$ cat src/rtl/add_tag.sv
// Attaches the current tag register value to each untagged token: out = {tag, data}.
// A two-entry skid buffer (main M + skid S) gives full throughput with registered ready.
module add_tag #(
  parameter int unsigned DATA_WIDTH  = 32,
  parameter int unsigned TAG_WIDTH   = 4,
  parameter logic [TAG_WIDTH-1:0] DEFAULT_TAG = '0
) (
  input  logic                           clk,
  input  logic                           rst,
  input  logic                           cfg_valid,
  input  logic [TAG_WIDTH-1:0]           cfg_tag,
  input  logic                           in_valid,
  output logic                           in_ready,
  input  logic [DATA_WIDTH-1:0]          in_data,
  output logic                           out_valid,
  input  logic                           out_ready,
  output logic [TAG_WIDTH+DATA_WIDTH-1:0] out_data,
  output logic [TAG_WIDTH-1:0]           tag_q
);

  localparam int unsigned OUT_WIDTH = TAG_WIDTH + DATA_WIDTH;

  typedef enum logic [1:0] {
    ST_EMPTY = 2'd0,
    ST_ONE   = 2'd1,
    ST_FULL  = 2'd2
  } state_t;

  state_t                 state_q, state_d;
  logic [OUT_WIDTH-1:0]   m_q, m_d;
  logic [OUT_WIDTH-1:0]   s_q, s_d;
  logic [TAG_WIDTH-1:0]   tag_d;
  logic                   in_ready_q, in_ready_d;
  logic                   out_valid_q, out_valid_d;

  logic                   in_fire;
  logic                   out_fire;
  logic [OUT_WIDTH-1:0]   new_tok;

  assign in_fire  = in_valid && in_ready_q;
  assign out_fire = out_valid_q && out_ready;
  // The token binds to the tag held before any coincident cfg write lands.
  assign new_tok  = {tag_q, in_data};

  always_comb begin
    state_d = state_q;
    m_d     = m_q;
    s_d     = s_q;
    tag_d   = cfg_valid ? cfg_tag : tag_q;

    case (state_q)
      ST_EMPTY: begin
        if (in_fire) begin
          m_d     = new_tok;
          state_d = ST_ONE;
        end
      end
      ST_ONE: begin
        if (in_fire && !out_fire) begin
          s_d     = new_tok;
          state_d = ST_FULL;
        end else if (in_fire && out_fire) begin
          m_d     = new_tok;
        end else if (out_fire) begin
          state_d = ST_EMPTY;
        end
      end
      ST_FULL: begin
        if (out_fire) begin
          m_d     = s_q;
          state_d = ST_ONE;
        end
      end
      default: begin
        state_d = ST_EMPTY;
      end
    endcase

    // Handshake outputs are registered copies of the next-state decode.
    in_ready_d  = (state_d != ST_FULL);
    out_valid_d = (state_d != ST_EMPTY);
  end

  always_ff @(posedge clk) begin
    if (rst) begin
      state_q     <= ST_EMPTY;
      m_q         <= '0;
      s_q         <= '0;
      tag_q       <= DEFAULT_TAG;
      in_ready_q  <= 1'b1;
      out_valid_q <= 1'b0;
    end else begin
      state_q     <= state_d;
      m_q         <= m_d;
      s_q         <= s_d;
      tag_q       <= tag_d;
      in_ready_q  <= in_ready_d;
      out_valid_q <= out_valid_d;
    end
  end

  assign in_ready  = in_ready_q;
  assign out_valid = out_valid_q;
  assign out_data  = m_q;

endmodule

$ cat config.mk
export PLATFORM = ihp-sg13g2
export DESIGN_NAME = add_tag
export DESIGN_NICKNAME = d
export VERILOG_FILES = /design/src/rtl/add_tag.sv
export SDC_FILE = /design/constraint.sdc
export NUM_CORES = 1
export LEC_CHECK = 0
export BUFFER_PORTS_ARGS = -buffer_cell sg13g2_buf_2
export CORE_MARGIN = 24
export CORE_UTILIZATION = 55
export DETAILED_ROUTE_END_ITERATION = 12
export GPL_TIMING_DRIVEN = 0
export PLACE_DENSITY = 0.82
export RECOVER_POWER = 50
export SYNTH_ARGS = -nofsm -noshare
export SYNTH_HDL_FRONTEND = slang
export SYNTH_SLANG_ARGS = --single-unit
$ cat constraint.sdc
create_clock -name clk -period 3.2 [get_ports clk]
set_input_delay 0.96 -clock clk [delete_from_list [all_inputs] [get_ports clk]]
set_output_delay 0.96 -clock clk [all_outputs]
set_load 0.03 [all_outputs]
# --- After elaboration in Yosys (flattened, before gate mapping) ---
# Cells that the tools add are included.
word_totals:
  regBits: 80
  latchBits: 0
  ram_bits: 0
  romBits: 0
  output_inout_bits: 42
  wordCells: 34
  n_memories: 0
classes:
  add_sub_neg: 0
  mul: 0
  div: 0
  order_cmp: 0
  eq_ne: 7
  shifts: 0
  muxes: 11
  bitwise: 0
  n_reduce_logical: 10
op_table:
  columns: ["op", "n"]
  rows:
  - ["$mux 36", 4]
  - ["$pmux 36 s3", 1]
  - ["$mux 2", 5]
  - ["$ne 2x2->1 const B", 5]
  - ["$pmux 2 s3", 1]
  - ["$reduce_and 5->1", 1]
  - ["$logic_and 1x1->1", 4]
  - ["$reduce_bool 3->1", 1]
  - ["$eq 2x1->1 const B", 1]
  - ["$eq 2x2->1 const B", 1]
  - ["$logic_not 2->1", 1]
  - ["$reduce_and 2->1", 1]
  - ["$reduce_bool 2->1", 1]
  - ["$logic_not 1->1", 1]

# --- Depth between registers and ports, before layout ---
# Gate-level depths: netlist of run 1.
depth:
  ltp_word: 6
  mapped_depth: 6

# --- Worst setup path before layout of run 1 ---
# OpenSTA, ideal clock, no wires.
synth_timing:
  path_kind: "input to register"
  startpoint: "input in_valid"
  endpoint: "register m_q[0] (netlist: out_data[0])"
  arrival_ns: 1.582
  path_slack_ns: 1.500
  stages: 6
  path_buffers: 2
  cell_sequence: "nand3b_1 -> a21o_1 -> nor2b_2 -> buf_8 -> buf_16 -> mux2_1"
synth_via:
  elab_chain_len: 4
synth_rtl:
  columns: ["element", "line_no", "source"]
  rows:
  - ["start: declaration", "12", "input logic in_valid,"]
  - ["$logic_and 1x1->1 *", "40", "assign in_fire = in_valid && in_ready_q;"]
  - ["$logic_and 1x1->1, on equally long branches", "62, 59", null]
  - ["$ne 2x2->1 (no line)", null, null]
  - ["$reduce_and 5->1 (no line) *", null, null]
  - ["end signal: assignment", "94", "m_q <= m_d;"]
  - ["end: declaration", "30", "logic [OUT_WIDTH-1:0] m_q, m_d;"]
# Mark *: on every way between the ends. The rest lies on a longest branch, timed or not.
# A chain may end at the register's enable or synchronous reset.

# --- Final worst setup path of run 1 ---
layout_timing:
  startpoint: "input in_valid"
  endpoint: "register m_q[28] (netlist: out_data[28])"
# Same word-level chain as after synthesis.

==> metrics.md, run 1 <==
| Metric | Value |
|---|---|
| Final worst slack | 0.674 ns |
| FF+latch count, synth | 80 |
| Residual DRC | 0 |
| R2r setup slk | 1.09 ns |
| Post-synthesis compound-gate area fraction | 10.1% |
| CTS buffer count | 17 |
| Share of layout cells above drive strength 1 | 10.9% |
| Die width | 164 um |
| Core box area | 0.0132 mm2 |
| # Max-Cap Violations | 0 |
| Slowest stage delay, CP | 0.40 ns |
| First drt pass iteration count | 4 |
| Diodes inserted | 0 |
| Post-Syn Area per Cell | 17.1 um2 |
| Clock Skews | 0.00296 ns |
| Die ar. | 0.0270 mm2 |
| Relative slew margins | 83.2% |
| Leak pwr | 0.286 uW |
| Overflow after GRT | 0 |
| Placer Congestion | 0.505 |
| Clock Sinks | 80 |
| Final Max Slew Viols | 0 |
| Critical path startpoint category | input port |
| Final net count | 688 |
| # resized after CTS | 0 |
| Failing checks | fanout limit |
| Worst EP required | 3.42 ns |
| Register area share after synthesis | 52.6% |
| Placement-stage worst setup slack | 0.680 ns |
| Num tapcells | 0 |
| IO buf count | 81 |
| Max Root-Sink Buffers | 2 |
| Most frequent CP cell | buf_1 |
| DR iter-0 viols | 255 |
| FP Rows | 30 |
| Sequence of cells on the critical path | buf_1, nand3b_1, a21o_1, nor2b_1, dlygate4sd3_1, buf_1, buf_16, buf_1, mux2_1 |
| Worst vdd ir | 4.83 mV |
| Post-Route WL | 15.8 mm |
| Fmax | 396 MHz |
| Power Dens Cells | 263 mW/mm2 |
| Main combinational cell family by area after synthesis | simple AND/OR/NAND/NOR gates |
| Clock transition at path regs | 0.03 ns |
| Crit. End Element | register |
| Global-route wire length before repair | 24.6 mm |
| Pins over their fanout limit | 1 |
| Crit path arrival time | 2.74 ns |
| Final Cycle Share | 78.9% |
| Hold Vio Cnt, Final | 0 |
| Actual slew at the worst max-slew pin | 0.422 ns |
| Final setup fails | 0 |
| Synth Instances | 436 |
| Crit path time final | 2.53 ns |
| Initial antenna violation count | 0 |
| Vias | 3443 |
| Root buffer cell | buf_4 |
| Setup CP Type | in2reg |
| Largest net degree at the start of global routing | 17 |
| Yosys warning count | 1 |
| HP Class | reg2reg |
| Slowest-stage cell, CP | dlygate4sd3_1 |
| Simple-Gate Fraction of Synth Area | 22.0% |
| Post-route ant nets | 0 |
| DR vias/cell | 5.34 |
| # IOs | 83 |
| DPL Wire Length | 12.7 mm |
| Postcts setup bufs | 0 |
| Total track usage | 8.24% |
| Drt wl/cell | 24.5 um |
| Vias in the first global route | 3609 |
| XOR/XNOR share of the synthesized area | 0% |
| Initial Util | 56.6% |
| Util after Layout | 70.3% |
| Total negative slack | 0 ns |
| Layout overhead on the synthesized area | 24.3% |
| Syn Std Cell Area | 0.00746 mm2 |
| CTS Hold Bufs | 0 |
| Clock Latency Late Sink | 0.33 ns |
| RSZ-0062 raised after global routing | false |
| Post-synth cell types | 24 |
| CTS tree | built |
| Outcome | complete, but fails checks |
| Die Y-Extent | 164 um |
| Mux contribution to synthesized area | 8.91% |
| H-tree levels | 4 |
| CP Max Fanout | 8 |
==> placed cells by master, fill, tap and decap left out, types with 2 or more instances in the layout <==
master         synthesis  final
a21o_1                 2      2
a21oi_1               78     78
buf_1                 19     96
buf_16                 3      3
buf_2                  2     40
buf_4                  4      3
buf_8                  5     18
dfrbpq_1              80     80
dlygate4sd2_1          0      2
mux2_1                30     30
mux2_2                 6      6
nand2_1              114    114
nand2b_1              41     41
nand3_1                2      2
nor2_1                 2      2
nor2b_1               38     39
or2_1                  2      2
tiehi                  1     80
==> synth_stat cells <==
master	count	area (um2)
mux2_2	6	120
nand3b_1	1	12.7
nor2b_1	38	345
nand2b_1	41	372
tiehi	1	7.26
mux2_1	30	544
buf_8	5	118
nand2_1	114	827
and2_1	1	9.07
a22oi_1	1	10.8
buf_1	19	138
nor2b_2	1	12.7
nor3_1	1	9.07
a21o_1	2	25.4
inv_1	1	5.44
buf_2	2	18.1
or2_1	2	18.1
dfrbpq_1	80	3920
nand3_1	2	18.1
o21ai_1	1	9.07
a21oi_1	78	708
buf_16	3	136
buf_4	4	58.1
nor2_1	2	14.5
==> per-layer routing <==
| layer | wire [um] | global-route usage [%] | part of all wire (%) | vias to the layer above |
|---|---|---|---|---|
| Metal1 | - | - | - | 1831 |
| Metal2 | 8920 | 23.0 | 56 | 1513 |
| Metal3 | 6240 | 11.2 | 40 | 97 |
| Metal4 | 622 | 0.135 | 3.9 | 2 |
| Metal5 | 3 | 0 | 0.019 | - |
==> worst paths after layout <==
check	from	to	cells past startpoint
min	s_q[14]$_SDFFE_PP0P_	s_q[14]$_SDFFE_PP0P_	2
max reg2reg	state_q[1]$_SDFF_PP0_	out_data[28]$_SDFFE_PP0P_	8
min reg2reg	s_q[14]$_SDFFE_PP0P_	s_q[14]$_SDFFE_PP0P_	2
max	in_valid	out_data[28]$_SDFFE_PP0P_	9
==> cell type report <==
cell class	instances	area, um2
buffer	33	428
clock buffer	17	392
fill	670	3910
inverter	1	5.44
multi-input combinational	321	3050
sequential	80	3920
tie	80	581
timing repair buffer	113	889
==> state kept, by name, indices dropped and copies added, names as in the netlist <==
register	flops
s_q	36
out_data	36
out_valid	1
tag_q	4
state_q	2
in_ready	1
==> metrics by stage <==
step                      cell area, um2  std cells  hold WS, ns  power [uW]
final                               9270        645        0.307        2440
after CTS                           9380        644        0.307        2460
after global routing                9270        645        0.325        2520
after detailed placement            8990        627        0.297        1840
after global placement              8760        596        0.292        1810
after floorplan                     8030        515        0.282        1720
==> power breakdown <==
part,switching (uW),internal [uW],total [uW]
sequential,22.4,1440,1460
clock,253,377,630
combinational,179,165,344
==> critical path, delay by kind of cell <==
kind / cells / cell delay, ns
buffers and inverters: 5 / 1.23
multiplexers: 1 / 0.22
AND/OR/NAND/NOR: 2 / 0.18
AO/OA/AOI/OAI: 1 / 0.14
==> logic make-up (layout without fill, tap and decap cells) <==
logic type	Yosys count	count (layout)
AOI/OAI and AO/OA	82	82
and+or+nand+nor	203	203
other	1	80
muxes	36	36
DFF	80	80
buffers and inverters	34	164
Power figures use the tool's default switching activity.
==> run 2: changes to the inputs <==
--- a/config.mk
+++ b/config.mk
@@ -7,10 +7,10 @@
 export LEC_CHECK = 0
 export BUFFER_PORTS_ARGS = -buffer_cell sg13g2_buf_2
 export CORE_MARGIN = 24
-export CORE_UTILIZATION = 55
+export CORE_UTILIZATION = 51
 export DETAILED_ROUTE_END_ITERATION = 12
 export GPL_TIMING_DRIVEN = 0
-export PLACE_DENSITY = 0.82
+export PLACE_DENSITY = 0.8
 export RECOVER_POWER = 50
 export SYNTH_ARGS = -nofsm -noshare
 export SYNTH_HDL_FRONTEND = slang
==> constraint.sdc (replaced) <==
create_clock -name clk -period 2.3 [get_ports clk]
set_input_delay 0.69 -clock clk [delete_from_list [all_inputs] [get_ports clk]]
set_output_delay 0.69 -clock clk [all_outputs]
set_load 0.03 [all_outputs]
==> run 2 against run 1 <==
Compared with the run above:
- the run still ends with fanout limit unresolved
- total power rose by 39%
- clock skew increased by 0.0018 ns
- largest cell class unchanged
- final cell count stayed put
- critical path depth did not move
- critical endpoint is now out_data[10]$_SDFFE_PP0P_
- sequential power increased by 40%
- final area increased by 0.18%
- largest power group unchanged
- utilization down 4.6 points
- sequential share of layout area down 0.074 points
- non-clock buffer count stayed put
- hold slack better by 0.0015 ns
- global-route usage shrank 1.0 points
==> metrics.md, run 2 (synthesized netlist as in run 1, its figures left out) <==
| Metric | Value |
|---|---|
| DR vias/cell | 5.24 (was 5.34) |
| Total negative slack | 0 ns (unchanged) |
| Die width | 169 um (was 164 um) |
| Actual slew at the worst max-slew pin | 0.421 ns (was 0.422 ns) |
| HP Class | reg2reg (unchanged) |
| Setup CP Type | in2reg (unchanged) |
| CP startpoint | in_valid (unchanged) |
| Clock Latency Late Sink | 0.33 ns (about the same) |
| Crit. End Element | register (unchanged) |
| Max Root-Sink Buffers | 2 (unchanged) |
| Overflow after GRT | 0 (unchanged) |
| Largest net degree at the start of global routing | 17 (unchanged) |
| Core box area | 0.0141 mm2 (was 0.0132 mm2) |
| Setup crit end | out_data[10]$_SDFFE_PP0P_ (was out_data[28]$_SDFFE_PP0P_) |
| RSZ-0062 raised after global routing | false (unchanged) |
| Pins over their fanout limit | 1 (unchanged) |
| H-tree levels | 4 (unchanged) |
| Most frequent cells in the layout | nand2_1, buf_1, dfrbpq_1, tiehi, a21oi_1 (unchanged) |
| Worst vdd ir | 4.77 mV (was 4.83 mV) |
| Crit path time final | 1.94 ns |
| Placer Congestion | 0.525 (was 0.505) |
| Root buffer cell | buf_4 (unchanged) |
| Final setup fails | 0 (unchanged) |
| IO buf count | 81 (unchanged) |
| Leak pwr | 0.346 uW (was 0.286 uW) |
| First drt pass iteration count | 4 (unchanged) |
| Hold Vio Cnt, Final | 0 (unchanged) |
| DR iter-0 viols | 208 (was 255) |
| CTS buffer count | 17 (unchanged) |
| Clock Skews | 0.00471 ns (was 0.00296 ns) |
| Residual DRC | 0 (unchanged) |
| Global-route wire length before repair | 23.2 mm (was 24.6 mm) |
| Path depth of the worst reg2reg path | 8 (unchanged) |
| # Max-Cap Violations | 0 (unchanged) |
| R2r setup slk | 0.53 ns (was 1.09 ns) |
| Postcts setup bufs | 0 (unchanged) |
| Clock Sinks | 80 (unchanged) |
| Share of layout cells above drive strength 1 | 11.2% (was 10.9%) |
| Diodes inserted | 0 (unchanged) |
| Most common cell after layout, fill and taps aside | nand2_1 (unchanged) |
| Power Dens Cells | 365 mW/mm2 (was 263 mW/mm2) |
| Worst EP required | 2.52 ns (was 3.42 ns) |
| Post-route ant nets | 0 (unchanged) |
| Combined area of the multi-input logic cells | 0.00305 mm2 (unchanged) |
| CTS Hold Bufs | 0 (unchanged) |
| Vias in the first global route | 3481 (was 3609) |
| Num tapcells | 0 (unchanged) |
| Drt wl/cell | 23.3 um (was 24.5 um) |
| Initial antenna violation count | 0 (unchanged) |
| FP Rows | 31 (was 30) |
| CP Max Fanout | 8 (unchanged) |
| Fmax | 516 MHz |
| Relative slew margins | 83.2% (about the same) |
| Outcome | complete, but fails checks (unchanged) |
| # resized after CTS | 0 (unchanged) |
| Layout overhead on the synthesized area | 24.5% (was 24.3%) |
| Worst r2r dst | out_data[10]$_SDFFE_PP0P_ (was out_data[28]$_SDFFE_PP0P_) |
| Crit path arrival time | 2.16 ns (was 2.74 ns) |
| Post-Route WL | 15.0 mm (was 15.8 mm) |
| Tot Pwr | 3390 uW (was 2440 uW) |
| Die ar. | 0.0285 mm2 (was 0.0270 mm2) |
| Critical path startpoint category | input port (unchanged) |
| Fill count | 741 (was 670) |
| Clock transition at path regs | 0.03 ns (about the same) |
| Worst r2r src | state_q[1]$_SDFF_PP0_ (unchanged) |
| FF/Latch Area | 0.00392 mm2 (unchanged) |
| Final Cycle Share | 84.3% |
| Final net count | 688 (unchanged) |
| Vias | 3378 (was 3443) |
| Initial Util | 52.8% (was 56.6%) |
| Failing checks | fanout limit (unchanged) |
| CTS tree | built (unchanged) |
| Die Y-Extent | 169 um (was 164 um) |
| # IOs | 83 (unchanged) |
| Final Max Slew Viols | 0 (unchanged) |
| Total track usage | 7.23% (was 8.24%) |
| DPL Wire Length | 12.2 mm (was 12.7 mm) |
[run 2: cell types whose count changed in the layout (fill, tap and decap cells not counted), sizes merged]
cell | previous run | this run
dlygate4sd3 | 1 | 0
dlygate4sd2 | 2 | 1
buf | 160 | 162
[run 2: layout make-up]
cell class	count	area share [%]
inverters	1	0.0586
plain buffers	33	4.79
multi-input cells	321	32.9
repair buffers	113	9.58
flip-flops and latches	80	42.2
tie cells	80	6.25
clock buffers	17	4.22
[run 2: worst min path at each step]
| stage | start | to | depth (start not counted) |
|---|---|---|---|
| after global placement | s_q[25]$_SDFFE_PP0P_ | s_q[25]$_SDFFE_PP0P_ | 2 |
| after detailed placement | s_q[22]$_SDFFE_PP0P_ | s_q[22]$_SDFFE_PP0P_ | 2 |
| after global routing | s_q[10]$_SDFFE_PP0P_ | s_q[10]$_SDFFE_PP0P_ | 2 |
| final | s_q[35]$_SDFFE_PP0P_ | s_q[35]$_SDFFE_PP0P_ | 2 |
| after floorplan | s_q[31]$_SDFFE_PP0P_ | s_q[31]$_SDFFE_PP0P_ | 2 |
| after CTS | s_q[22]$_SDFFE_PP0P_ | s_q[22]$_SDFFE_PP0P_ | 2 |
[run 2: power breakdown]
part / switching (uW) / total, uW / internal (uW)
sequential: 30.4 / 2040 / 2000
clock: 348 / 872 / 524
combinational: 246 / 479 / 234
[run 2: per-stage QoR]
stage / std cells / instance area [um2] / utilization, % / hold slack [ns] / setup WS [ns]
4_1_cts: 645 / 9390 / 66.5 / 0.305 / 0.409
3_5_place_dp: 628 / 9000 / 63.7 / 0.295 / 0.0719
3_3_place_gp: 596 / 8760 / 62.1 / 0.291 / 0.707
5_1_grt: 645 / 9280 / 65.7 / 0.322 / 0.309
6_report: 645 / 9280 / 65.7 / 0.309 / 0.360
2_1_floorplan: 515 / 8030 / - / 0.282 / 0.870
[run 2: metal layers]
metal | up-vias | track usage, % | wire length, um
Metal1 | 1827 | - | -
Metal2 | 1460 | 18.5 | 8070
Metal3 | 89 | 11.1 | 6420
Metal4 | 2 | 0.110 | 534
Metal5 | - | 0 | 10
[run 2: worst max-delay path, stage by stage]
cell and delay, ns:
buf_1 0.08, nand3b_1 0.07, a21o_1 0.13, nor2b_1 0.14, buf_8 0.10, buf_1 0.34
buf_16 0.17, buf_1 0.22, mux2_1 0.22
==> run 3: changes to the inputs <==
--- a/config.mk
+++ b/config.mk
@@ -7,10 +7,10 @@
 export LEC_CHECK = 0
 export BUFFER_PORTS_ARGS = -buffer_cell sg13g2_buf_2
 export CORE_MARGIN = 24
-export CORE_UTILIZATION = 51
+export CORE_UTILIZATION = 55
 export DETAILED_ROUTE_END_ITERATION = 12
 export GPL_TIMING_DRIVEN = 0
-export PLACE_DENSITY = 0.8
+export PLACE_DENSITY = 0.82
 export RECOVER_POWER = 50
 export SYNTH_ARGS = -nofsm -noshare
 export SYNTH_HDL_FRONTEND = slang
==> constraint.sdc (replaced) <==
create_clock -name clk -period 2 [get_ports clk]
set_input_delay 0.6 -clock clk [delete_from_list [all_inputs] [get_ports clk]]
set_output_delay 0.6 -clock clk [all_outputs]
set_load 0.03 [all_outputs]
==> run 3 against run 2 <==
Compared with the run above:
- the run still ends with fanout limit unresolved
- sequential power grew 15%
- largest cell class unchanged
- total power rose by 15%
- wire length grew 5.0%
==> metrics.md, run 3 (synthesized netlist as in run 1, its figures left out) <==
| Metric | Value |
|---|---|
| Post-route ant nets | 0 (unchanged) |
| Most frequent cells in the layout | nand2_1, buf_1, dfrbpq_1, tiehi, a21oi_1 (unchanged) |
| Hold_ws | 0.307 ns (was 0.309 ns) |
| Slowest-stage cell, CP | buf_1 (unchanged) |
| Residual DRC | 0 (unchanged) |
| Placer Congestion | 0.505 (was 0.525) |
| CTS Hold Bufs | 0 (unchanged) |
| Outcome | complete, but fails checks (unchanged) |
| # Max-Cap Violations | 0 (unchanged) |
| CTS tree | built (unchanged) |
| Final net count | 688 (unchanged) |
| Final setup fails | 0 (unchanged) |
| Die Y-Extent | 164 um (was 169 um) |
| Placed cell count | 627 (was 628) |
| Leak pwr | 0.286 uW (was 0.346 uW) |
| Post-Route WL | 15.8 mm (was 15.0 mm) |
| Most frequent CP cell | buf_1 (unchanged) |
| Clock transition at path regs | 0.03 ns (about the same) |
| Max Root-Sink Buffers | 2 (unchanged) |
| Clock Sinks | 80 (unchanged) |
| DR vias/cell | 5.34 (was 5.24) |
| Overflow after GRT | 0 (unchanged) |
| WP buf/inv | 5 (unchanged) |
| Core box area | 0.0132 mm2 (was 0.0141 mm2) |
| Initial antenna violation count | 0 (unchanged) |
| Sequence of cells on the critical path | buf_1, nand3b_1, a21o_1, nor2b_1, buf_8, buf_1, buf_16, buf_1, mux2_1 (unchanged) |
| # IOs | 83 (unchanged) |
| Total track usage | 8.24% (was 7.23%) |
| CTS buffer count | 17 (unchanged) |
| Worst vdd ir | 7.73 mV (was 4.77 mV) |
| Power Dens Cells | 421 mW/mm2 (was 365 mW/mm2) |
| Tot Pwr | 3900 uW (was 3390 uW) |
| Num tapcells | 0 (unchanged) |
| # resized after CTS | 0 (unchanged) |
| Fmax | 531 MHz |
| Largest net degree at the start of global routing | 17 (unchanged) |
| IO buf count | 81 (unchanged) |
| Final Cycle Share | 94.1% |
| Die ar. | 0.0270 mm2 (was 0.0285 mm2) |
| FP Rows | 30 (was 31) |
| Hold Vio Cnt, Final | 0 (unchanged) |
| Actual slew at the worst max-slew pin | 0.422 ns (was 0.421 ns) |
| Critical path startpoint category | input port (unchanged) |
| Crit path arrival time | 2.10 ns (was 2.16 ns) |
| Root buffer cell | buf_4 (unchanged) |
| Worst EP required | 2.22 ns (was 2.52 ns) |
| Crit. End Element | register (unchanged) |
| Most common cell after layout, fill and taps aside | nand2_1 (unchanged) |
| CP Max Fanout | 8 (unchanged) |
| Initial Util | 56.6% (was 52.8%) |
| First drt pass iteration count | 4 (unchanged) |
| Top delay family on crit path | buffers and inverters (unchanged) |
| Relative slew margins | 83.2% (about the same) |
| Drt wl/cell | 24.5 um (was 23.3 um) |
| DPL Wire Length | 12.7 mm (was 12.2 mm) |
| Final worst slack | 0.117 ns (was 0.360 ns) |
| Layout overhead on the synthesized area | 24.4% (was 24.5%) |
| Failing checks | fanout limit (unchanged) |
| Die width | 164 um (was 169 um) |
| Share of layout cells above drive strength 1 | 11.0% (was 11.2%) |
| Clock Skews | 0.00296 ns (was 0.00471 ns) |
| Final Max Slew Viols | 0 (unchanged) |
| Finished Layout Cells | 645 (unchanged) |
| Clock Latency Late Sink | 0.33 ns (about the same) |
| HP Class | reg2reg (unchanged) |
| Setup CP Type | in2reg (unchanged) |
| Crit path time final | 1.88 ns |
| H-tree levels | 4 (unchanged) |
| Vias in the first global route | 3609 (was 3481) |
| Design area | 0.00927 mm2 (was 0.00928 mm2) |
| Slowest stage delay, CP | 0.34 ns (about the same) |
| DP Area | 0.00899 mm2 (was 0.00900 mm2) |
| Diodes inserted | 0 (unchanged) |
| Vias | 3445 (was 3378) |
| RSZ-0062 raised after global routing | false (unchanged) |
| Global-route wire length before repair | 24.6 mm (was 23.2 mm) |
| DR iter-0 viols | 259 (was 208) |
| Postcts setup bufs | 0 (unchanged) |
| Fill count | 669 (was 741) |
| Placement-stage worst setup slack | -0.160 ns (was 0.0719 ns) |
| Pins over their fanout limit | 1 (unchanged) |
[run 3: area by class of cell]
class,count,area [um2],area share [%]
tie,80,581,6.26
sequential,80,3920,42.3
timing repair buffer,113,889,9.59
inverter,1,5.44,0.0587
clock buffer,17,392,4.23
multi-input combinational,321,3050,32.9
buffer,33,435,4.70
[run 3: power breakdown]
group	internal, uW	switching [uW]
combinational	267	287
sequential	2310	35.8
clock	603	405
[run 3: worst reg2reg max path, delay by kind of cell (launching register included)]
kind / cells / stage delay [ns]
AO/OA/AOI/OAI: 1 / 0.14
flip-flops: 1 / 0.24
AND/OR/NAND/NOR: 2 / 0.27
multiplexers: 1 / 0.22
buffers and inverters: 4 / 0.84
[run 3: through the flow]
| stage | util, % | setup TNS (ns) |
|---|---|---|
| final | 70.4 | 0 |
| after global routing | 70.4 | 0 |
| after CTS | 71.2 | 0 |
| after detailed placement | 68.2 | -3.30 |
| after global placement | 66.5 | 0 |
| after floorplan | - | 0 |
[run 3: routing by layer]
| layer | wire [um] | up-vias | GRT usage (%) |
|---|---|---|---|
| Metal2 | 8910 | 1513 | 23.0 |
| Metal5 | 3 | - | 0 |
| Metal3 | 6240 | 99 | 11.2 |
| Metal4 | 627 | 2 | 0.135 |
| Metal1 | - | 1831 | - |
[run 3: path summary, 6_finish.rpt]
path	from	endpoint	slack, ns	depth (start not counted)
worst max register to register	state_q[1]$_SDFF_PP0_	out_data[28]$_SDFFE_PP0P_	0.17	8
worst min register to register	s_q[14]$_SDFFE_PP0P_	s_q[14]$_SDFFE_PP0P_	0.31	2
worst min-delay path	s_q[14]$_SDFFE_PP0P_	s_q[14]$_SDFFE_PP0P_	0.31	2
worst max-delay path	in_valid	out_data[28]$_SDFFE_PP0P_	0.12	9
